`config.mk`:
```
export PLATFORM = ihp-sg13g2
export DESIGN_NAME = fp_addsub_arbiter
export DESIGN_NICKNAME = d
export VERILOG_FILES = /design/src/rtl/fp_addsub_pkg.sv /design/src/rtl/rr_arbiter.sv /design/src/rtl/fp_addsub_arbiter.sv
export SDC_FILE = /design/constraint.sdc
export NUM_CORES = 1
export LEC_CHECK = 0
export ABC_AREA = 1
export BUFFER_PORTS_ARGS = -buffer_cell sg13g2_buf_1
export CORE_ASPECT_RATIO = 0.9
export CORE_UTILIZATION = 49
export DETAILED_ROUTE_END_ITERATION = 8
export GPL_TIMING_DRIVEN = 0
export PLACE_DENSITY = 0.83
export SYNTH_ARGS = -nofsm -noshare
export SYNTH_HDL_FRONTEND = slang
export SYNTH_SLANG_ARGS = --single-unit
```
`constraint.sdc`:
```
create_clock -name clk -period 1.9 [get_ports clk]
set_input_delay 0.19 -clock clk [delete_from_list [all_inputs] [get_ports clk]]
set_output_delay 0.19 -clock clk [all_outputs]
set_load 0.01 [all_outputs]
```
`src/rtl/fp_addsub_pkg.sv`:
```
// Shared types and constants for the fp_addsub_arbiter block.
//   state_e       : request/execute/response sequencing states
//   OP_ADD/OP_SUB : encoding of the operation select bit
//   DEFAULT_*     : default datapath geometry
package fp_addsub_pkg;

  typedef enum logic [1:0] {
    ST_IDLE = 2'd0,
    ST_EXEC = 2'd1,
    ST_RESP = 2'd2
  } state_e;

  localparam logic OP_ADD = 1'b0;
  localparam logic OP_SUB = 1'b1;

  localparam int unsigned DEFAULT_WIDTH   = 32;
  localparam int unsigned DEFAULT_NUM_REQ = 4;
  localparam int unsigned DEFAULT_CNT_W   = 16;

endpackage

```
`src/rtl/rr_arbiter.sv`:
```
// Combinational round-robin arbiter.
// Searches req starting at last_id+1 upward with modulo wrap and grants the
// first set bit.
//   req       in  : request vector
//   last_id   in  : index of the most recent winner (lowest priority now)
//   grant     out : one-hot grant, zero when no request is set
//   grant_id  out : binary index of the granted requester
//   any_grant out : at least one request is set
module rr_arbiter #(
  parameter int unsigned NUM_REQ = 4,
  parameter int unsigned ID_W    = $clog2(NUM_REQ)
) (
  input  logic [NUM_REQ-1:0] req,
  input  logic [ID_W-1:0]    last_id,
  output logic [NUM_REQ-1:0] grant,
  output logic [ID_W-1:0]    grant_id,
  output logic               any_grant
);

  always_comb begin
    int unsigned idx;
    logic [ID_W-1:0] idx_w;
    grant     = '0;
    grant_id  = '0;
    any_grant = 1'b0;
    idx       = 0;
    idx_w     = '0;
    // k runs 1..NUM_REQ so last_id itself is examined last.
    for (int unsigned k = 1; k <= NUM_REQ; k++) begin
      idx   = (32'(last_id) + k) % NUM_REQ;
      idx_w = idx[ID_W-1:0];
      if (!any_grant && req[idx_w]) begin
        grant[idx_w] = 1'b1;
        grant_id     = idx_w;
        any_grant    = 1'b1;
      end
    end
  end

endmodule

```
`src/rtl/fp_addsub_arbiter.sv`:
```
// Shares one external combinational add/subtract datapath among NUM_REQ
// requesters. A round-robin arbiter accepts one request per idle cycle,
// registers its operands toward the datapath, captures the result one cycle
// later and returns it with the requester ID on a valid/ready channel.
//   clk, rst_n            : clock, asynchronous active-low reset
//   req_valid/req_ready   : per-requester handshake (ready is one-hot or zero)
//   req_a/req_b/req_op    : packed per-requester operands, requester i at [i*WIDTH +: WIDTH]
//   fp_a/fp_b/fp_op       : registered operands to the shared datapath
//   fp_result             : combinational result from the shared datapath
//   rsp_valid/rsp_ready   : response handshake
//   rsp_id/rsp_result     : owner ID and captured result
//   busy                  : not idle
//   op_count              : completed responses, wrapping
module fp_addsub_arbiter
  import fp_addsub_pkg::*;
#(
  parameter int unsigned WIDTH   = DEFAULT_WIDTH,
  parameter int unsigned NUM_REQ = DEFAULT_NUM_REQ,
  parameter int unsigned ID_W    = $clog2(NUM_REQ),
  parameter int unsigned CNT_W   = DEFAULT_CNT_W
) (
  input  logic                     clk,
  input  logic                     rst_n,
  input  logic [NUM_REQ-1:0]       req_valid,
  output logic [NUM_REQ-1:0]       req_ready,
  input  logic [NUM_REQ*WIDTH-1:0] req_a,
  input  logic [NUM_REQ*WIDTH-1:0] req_b,
  input  logic [NUM_REQ-1:0]       req_op,
  output logic [WIDTH-1:0]         fp_a,
  output logic [WIDTH-1:0]         fp_b,
  output logic                     fp_op,
  input  logic [WIDTH-1:0]         fp_result,
  output logic                     rsp_valid,
  input  logic                     rsp_ready,
  output logic [ID_W-1:0]          rsp_id,
  output logic [WIDTH-1:0]         rsp_result,
  output logic                     busy,
  output logic [CNT_W-1:0]         op_count
);

  state_e             state_q, state_d;
  logic [ID_W-1:0]    last_id_q;
  logic [ID_W-1:0]    tag_q;
  logic [WIDTH-1:0]   fp_a_q, fp_b_q;
  logic               fp_op_q;
  logic               rsp_valid_q;
  logic [ID_W-1:0]    rsp_id_q;
  logic [WIDTH-1:0]   rsp_result_q;
  logic [CNT_W-1:0]   op_count_q;

  logic [NUM_REQ-1:0] grant;
  logic [ID_W-1:0]    grant_id;
  logic               any_grant;
  logic               accept;
  logic               rsp_fire;
  logic [WIDTH-1:0]   sel_a, sel_b;
  logic               sel_op;

  rr_arbiter #(
    .NUM_REQ (NUM_REQ),
    .ID_W    (ID_W)
  ) u_rr_arbiter (
    .req       (req_valid),
    .last_id   (last_id_q),
    .grant     (grant),
    .grant_id  (grant_id),
    .any_grant (any_grant)
  );

  // Operand mux for the current winner.
  always_comb begin
    sel_a  = req_a[int'(grant_id) * WIDTH +: WIDTH];
    sel_b  = req_b[int'(grant_id) * WIDTH +: WIDTH];
    sel_op = req_op[grant_id];
  end

  always_comb begin
    state_d   = state_q;
    req_ready = '0;
    accept    = 1'b0;
    rsp_fire  = 1'b0;
    unique case (state_q)
      ST_IDLE: begin
        // Ready is offered only to the winner, so a grant is a handshake.
        // Gated by rst_n so every output reads zero while reset is held.
        if (any_grant && rst_n) begin
          req_ready = grant;
          accept    = 1'b1;
          state_d   = ST_EXEC;
        end
      end
      ST_EXEC: begin
        state_d = ST_RESP;
      end
      ST_RESP: begin
        if (rsp_ready) begin
          rsp_fire = 1'b1;
          state_d  = ST_IDLE;
        end
      end
      default: begin
        state_d = ST_IDLE;
      end
    endcase
  end

  always_ff @(posedge clk or negedge rst_n) begin
    if (!rst_n) begin
      state_q      <= ST_IDLE;
      last_id_q    <= ID_W'(NUM_REQ - 1);
      tag_q        <= '0;
      fp_a_q       <= '0;
      fp_b_q       <= '0;
      fp_op_q      <= OP_ADD;
      rsp_valid_q  <= 1'b0;
      rsp_id_q     <= '0;
      rsp_result_q <= '0;
      op_count_q   <= '0;
    end else begin
      state_q <= state_d;
      if (accept) begin
        fp_a_q    <= sel_a;
        fp_b_q    <= sel_b;
        fp_op_q   <= sel_op;
        tag_q     <= grant_id;
        last_id_q <= grant_id;
      end
      // The datapath has had the whole EXEC cycle to settle.
      if (state_q == ST_EXEC) begin
        rsp_result_q <= fp_result;
        rsp_id_q     <= tag_q;
        rsp_valid_q  <= 1'b1;
      end
      if (rsp_fire) begin
        rsp_valid_q <= 1'b0;
        op_count_q  <= op_count_q + 1'b1;
      end
    end
  end

  assign fp_a       = fp_a_q;
  assign fp_b       = fp_b_q;
  assign fp_op      = fp_op_q;
  assign rsp_valid  = rsp_valid_q;
  assign rsp_id     = rsp_id_q;
  assign rsp_result = rsp_result_q;
  assign busy       = (state_q != ST_IDLE);
  assign op_count   = op_count_q;

`ifndef SYNTHESIS
  a_ready_onehot0 : assert property (@(posedge clk) disable iff (!rst_n)
    $onehot0(req_ready));

  a_rsp_stable : assert property (@(posedge clk) disable iff (!rst_n)
    (rsp_valid && !rsp_ready) |=> (rsp_valid && $stable(rsp_id) && $stable(rsp_result)));

  a_ready_idle_only : assert property (@(posedge clk) disable iff (!rst_n)
    (state_q != ST_IDLE) |-> (req_ready == '0));
`endif

endmodule

```
# Yosys cells after proc, flatten, opt, wreduce, memory -nomap -nowiden
# Index checks and enable logic that the tools add are counted.
[word_totals]
register_bits = 122
in_bits = 299
elab_cells = 89
[classes]
n_addsub = 5
order_cmp = 9
eq_ne = 4
n_shift = 2
n_mux = 41
n_bitwise = 3
reduce_logical = 15
[op_table]
columns = ["operator", "n"]
rows = [
  ["128-bit by 8-bit variable part select with 32-bit output", 2],
  ["4-bit 2-to-1 mux", 6],
  ["1-bit 2-to-1 mux", 19],
  ["16-bit by 1-bit adder with 16-bit output, second input constant", 1],
  ["2-bit by 3-bit < comparator with 1-bit output, second input constant", 5],
  ["2-bit 2-to-1 mux", 6],
  ["4-bit bitwise OR", 3],
  ["1-bit binary-select mux with 2-bit select", 5],
  ["1-bit demux with 2-bit select", 4],
  ["2-bit by 1-bit greater-or-equal comparator with 1-bit output, second input constant", 4],
  ["1-bit logical AND", 8],
  ["2-bit case mux with 3 select lines", 1],
  ["2-bit by 1-bit adder with 2-bit output, second input constant", 2],
  ["2-bit adder, second input constant", 2],
  ["2-bit != test, second input constant", 2],
  ["2-bit nonzero test", 2],
  ["1-bit zero test", 3],
  ["2-bit by 1-bit equality test with 1-bit output, second input constant", 1],
  ["2-bit equality test, second input constant", 1],
  ["2-bit zero test", 1],
  ["2-bit AND reduction", 1],
]

# Depth between registers and ports, before layout
[logic_depth]
depth_word = 16
ltp_mapped = 17
mapped_depth_nobuf = 13

# Hierarchy
# Synthesis repeated with hierarchy kept, for this count alone.
[unflattened]
hier_cells = 884
hier_area_um2 = 13012.8
[modules_own_cells]
columns = ["module", "n_inst", "cells_per_inst", "area_per_inst_um2", "seq_area_each_um2"]
rows = [
  ["fp_addsub_arbiter", 1, 807, 12307.1, 5976.6],
  ["rr_arbiter", 1, 77, 705.8, 0.0],
]

# Worst setup path after synthesis
# OpenSTA, ideal clock, no wires.
[synth_timing]
path_kind = "register -> register"
from = "register last_id_q[0]"
to = "register tag_q[0]"
setup_time_ps = 117
arrival_ps = 1295
setup_slack_ps = 488
path_stages_with_launch = 17
n_path_buf = 5
synth_period_minus_slack_ps = 1412
path_cell_list = "dfrbpq_1 -> buf_8 -> nand2_1 -> inv_1 -> nor2_1 -> nor2_2 -> inv_1 -> nor3_2 -> nor2_1 -> nand2_1 -> buf_4 -> nand2_2 -> buf_8 -> buf_16 -> buf_8 -> nor2_1 -> a21o_1"
[synth_via]
elab_chain_cells = 16
word_cells_on_any_way = 29
classes_between = "add/sub: 4; mux: 18; reduce/logical: 7"
[synth_rtl]
columns = ["element", "line", "text"]
rows = [
  ["start: declaration", "fp_addsub_arbiter.sv:42", "logic [ID_W-1:0] last_id_q;"],
  ["start signal: assignment", "fp_addsub_arbiter.sv:110", "last_id_q <= ID_W'(NUM_REQ - 1);"],
  ["start signal: assignment", "fp_addsub_arbiter.sv:126", "last_id_q <= grant_id;"],
  ["2-bit by 1-bit adder with 2-bit output", "rr_arbiter.sv:30", "idx = (32'(last_id) + k) % NUM_REQ;"],
  ["1-bit binary-select mux with 2-bit select", "rr_arbiter.sv:32", "if (!any_grant && req[idx_w]) begin"],
  ["1-bit 2-to-1 mux (not written as such)", "rr_arbiter.sv:32", ""],
  ["1-bit 2-to-1 mux", "rr_arbiter.sv:32", ""],
  ["1-bit zero test", "rr_arbiter.sv:32", ""],
  ["1-bit logical AND", "rr_arbiter.sv:32", ""],
  ["1-bit 2-to-1 mux", "rr_arbiter.sv:32", ""],
  ["1-bit zero test", "rr_arbiter.sv:32", ""],
  ["1-bit logical AND", "rr_arbiter.sv:32", ""],
  ["1-bit 2-to-1 mux", "rr_arbiter.sv:32", ""],
  ["1-bit zero test", "rr_arbiter.sv:32", ""],
  ["1-bit logical AND", "rr_arbiter.sv:32", ""],
  ["1-bit 2-to-1 mux", "rr_arbiter.sv:32", ""],
  ["1-bit logical AND", "fp_addsub_arbiter.sv:86", "if (any_grant && rst_n) begin"],
  ["1-bit 2-to-1 mux", "fp_addsub_arbiter.sv:86", ""],
  ["1-bit 2-to-1 mux", "fp_addsub_arbiter.sv:82", "unique case (state_q)"],
  ["end signal: assignment", "fp_addsub_arbiter.sv:125", "tag_q <= grant_id;"],
  ["end: declaration", "fp_addsub_arbiter.sv:43", "logic [ID_W-1:0] tag_q;"],
]
# Parallel ways exist; a longest one is shown, timed or not. The select of a mux whose other input is x is not followed.
# A chain may end at the register's enable or synchronous reset.

# Worst setup path after layout
[layout_timing]
from = "register last_id_q[0]"
to = "output port req_ready[3]"
[layout_via]
elab_chain_cells = 16
word_cells_on_any_way = 52
classes_between = "add/sub: 4; order compare: 8; mux: 26; bitwise: 3; reduce/logical: 11"
[layout_rtl]
columns = ["element", "line", "text"]
rows = [
  ["parallel branches: the longest is 14 deep, another holds 2-bit by 3-bit < comparator with 1-bit output", "n/a", ""],
  ["4-bit 2-to-1 mux (*)", "fp_addsub_arbiter.sv:86", ""],
  ["4-bit 2-to-1 mux (*)", "fp_addsub_arbiter.sv:82", ""],
  ["end: declaration", "fp_addsub_arbiter.sv:25", "output logic [NUM_REQ-1:0] req_ready,"],
]
# Every way passes the cells marked *. The select of a mux whose other input is x is not followed.

==> results.toml <==
[status]
outcome = "complete, but fails checks"
violations = "max-fanout violations, negative setup slack"

[sta]
min_period_ps = 1900
tightest_slew_ps = 278
fmax_mhz = 525
period_share = 1.00
slew_headroom = 0.889
fin_ws_ps = -4.51
final-hold-violation-count = 0
drv_fanout = 1
finClkSkew_ps = 19.2
setup-violations-final = 2
rsz0062_at_grt = "yes"
whs_ps = 35.9
maxSlewViolCount = 0

[job]
maxCapViolations = 0

[logic_synthesis]
syn-instance-count = 948
synth_seq_cells = 122
ys_types = 29
synth_top_area_frac = 0.433
synthTopCellsByArea = "dfrbpq_1 43%, nand3_1 17%, nand2b_1 8.7%, nand3b_1 6.1%, mux2_1 4.3%"
synth_area_leader_cell = "dfrbpq_1"
ys_warn_count = 1
synth_nets = 1247
synth_common_cells = "266 x nand3_1, 132 x nand2b_1, 122 x dfrbpq_1"
syn_avg_cell_area_um2 = 14.6
seq_area_frac_synth = 0.433
synth_top_flop_cell = "dfrbpq_1"
netlist_area_um2 = 13800
synth_most_common_cell = "nand3_1"

[drt]
drt_iter0_drc = 784
totalWireLength_um = 51400
ant_nets = 0
drcViolationCount = 0
wl_per_cell_um = 32.9
vias = 9619
first_pass_iters = 5
vias_per_cell = 6.15

[placed_design]
place_congestion = 0.645
portBuffers = 419
dp_hpwl_um = 38000
detailedPlace.worstSlack_ps = -543
dpl_cell_area_um2 = 17500

[critical_path]
critPathLaunchType = "flop"
path_class = "reg2out"
crit_fanout = 8
crit_path_end_kind = "primary output"
critPathArrivalTime_ps = 1710
crit_required_ps = 1710

[die]
chipHeight_um = 194
initial_core_util = 0.505
core_um2 = 27400
pin_count = 420
fp-row-count = 41
die_area_um2 = 41200
n_tap_cell = 0
die_w_um = 212

[cts]
clock_latency_ps = 380
cts_tree = "built"
cts_buffer_depth = 3
htreeDepth = 5
clkSlewWorstSetupHoldPaths_ps = 20
numCtsBuffers = 49
ctsRootBufferMaster = "buf_8"
cts_sinks = 122

[power_and_ir_drop]
switchingPower_uw = 6560
p_total_uw = 19500
peakVddDrop_mv = 16.8
p_leak_uw = 0.606
clkPwrFrac = 0.183
power.internal_uw = 13000
power_density_nw_per_um2 = 937
combPwrFrac = 0.529
seq_power_share = 0.288
swShare = 0.336

[finish]
area_growth_pct = 50.7
n_fill_cell = 1141
nets = 1858
final_cell_area_um2 = 20800
seq_area_um2 = 5980
final_core_util = 0.761
multi_input_area_um2 = 6530
final_layout_size_suffix_gt1_frac = 0.123
antenna_cells = 0

[global_route]
grt_pass1_vias = 9284
grt_overflow = 0
grt_first_pass_wirelength_um = 70600
antenna_found_initial = 0
grt_max_degree = 17
track_usage = 0.154

[min_path]
min-delay-path-class = "in2reg"
[critical path: stages (launching register included)]
cell	delay [ps]
dfrbpq_2	200
buf_8	80
buf_16	70
nand2_1	50
inv_1	70
nor2_2	60
and2_1	110
nor2_2	100
nand2_2	100
buf_1	110
o21ai_1	110
a221oi_1	60
nor2_1	100
buf_2	110
[power by group through the flow]
| stage | Sequential [uW] | Combinational, uW | Clock [uW] |
|---|---|---|---|
| final | 5620 | 10300 | 3570 |
| after global routing | 5680 | 11000 | 3700 |
| after CTS | 5570 | 7960 | 3530 |
| after detailed placement | 5570 | 7530 | 0 |
| after global placement | 5560 | 6830 | 0 |
| after floorplan | 5730 | 4530 | 0 |
[cell families after synthesis]
logic type / after synthesis / synth area share
buffers and inverters: 166 / 0.0981
xor gates and xnor gates: 10 / 0.0105
muxes: 33 / 0.0433
AOI/OAI and AO/OA: 22 / 0.0163
DFF: 122 / 0.433
and+or+nand+nor: 595 / 0.399
[placed cells by master, fill, tap and decap left out]
| master | n |
|---|---|
| mux2_1 | 33 |
| nand2_1 | 80 |
| a21oi_1 | 8 |
| buf_4 | 18 |
| nor3_1 | 3 |
| xnor2_1 | 8 |
| nor2_2 | 12 |
| o21ai_1 | 9 |
| nor3_2 | 6 |
| buf_1 | 495 |
| nand3b_1 | 66 |
| buf_8 | 65 |
| or2_1 | 1 |
| nor2_1 | 12 |
| a21o_1 | 1 |
| nand2_2 | 6 |
| nor2b_1 | 4 |
| xor2_1 | 2 |
| dfrbpq_1 | 121 |
| a221oi_1 | 4 |
| nand3_1 | 266 |
| nor2b_2 | 1 |
| inv_1 | 96 |
| dlygate4sd3_1 | 24 |
| inv_2 | 2 |
| buf_16 | 35 |
| nand2b_1 | 132 |
| nand4_1 | 4 |
| dfrbpq_2 | 1 |
| buf_2 | 46 |
| and2_1 | 2 |
[what timing repair did]
action | in CTS | in global routing
hold buffers | 14 | 10
endpoints found under the setup margin | 70 | 70
hold endpoints to repair | 14 | 10
pin swaps | 5 | 37
setup buffers | 6 | 25
gates resized for setup | 58 | 118
[final cells by class]
| cell class | instances | area share |
|---|---|---|
| plain buffers | 70 | 0.0517 |
| clock buffers | 49 | 0.0722 |
| clock inverters | 6 | 0.00157 |
| inverters | 92 | 0.0242 |
| multi-input cells | 660 | 0.313 |
| flip-flops and latches | 122 | 0.287 |
| repair buffers | 564 | 0.250 |
[per-layer routing]
layer | vias up | global-route usage | routed length, um | share of wire
Metal2 | 4507 | 0.390 | 25200 | 0.49
Metal5 | - | 0 | 108 | 0.0021
Metal1 | 4485 | - | - | -
Metal4 | 21 | 0.0150 | 4380 | 0.085
Metal3 | 606 | 0.233 | 21800 | 0.42
[flip-flops by register name, summed over array words and instances (netlist names)]
name and count:
rsp_result 32, fp_op 1, tag_q 2, op_count 16, fp_b 32, fp_a 32, rsp_id 2, last_id_q 2
state_q 2, rsp_valid 1
[through the flow]
step / std cells / TNS (ps)
final: 1563 / -7.77
after global routing: 1563 / -2740
after detailed placement: 1457 / -22740
after global placement: 1367 / -325450
after floorplan: 948 / 0
after CTS: 1532 / 0
[final timing paths]
| check | startpoint | end | slack [ps] | cells past startpoint |
|---|---|---|---|---|
| min | fp_result[19] | rsp_result[19] | 40 | 2 |
| min in group asynchronous | rst_n | fp_b[15] | 320 | 3 |
| max in group asynchronous | rst_n | fp_a[20] | 760 | 6 |
| min reg2reg | op_count[7] | op_count[7] | 300 | 2 |
| max reg2reg | last_id_q[0] | fp_b[5] | -5 | 18 |
| max | last_id_q[0] | req_ready[3] | -5 | 13 |
No activity file was read; power rests on OpenSTA's default activity.
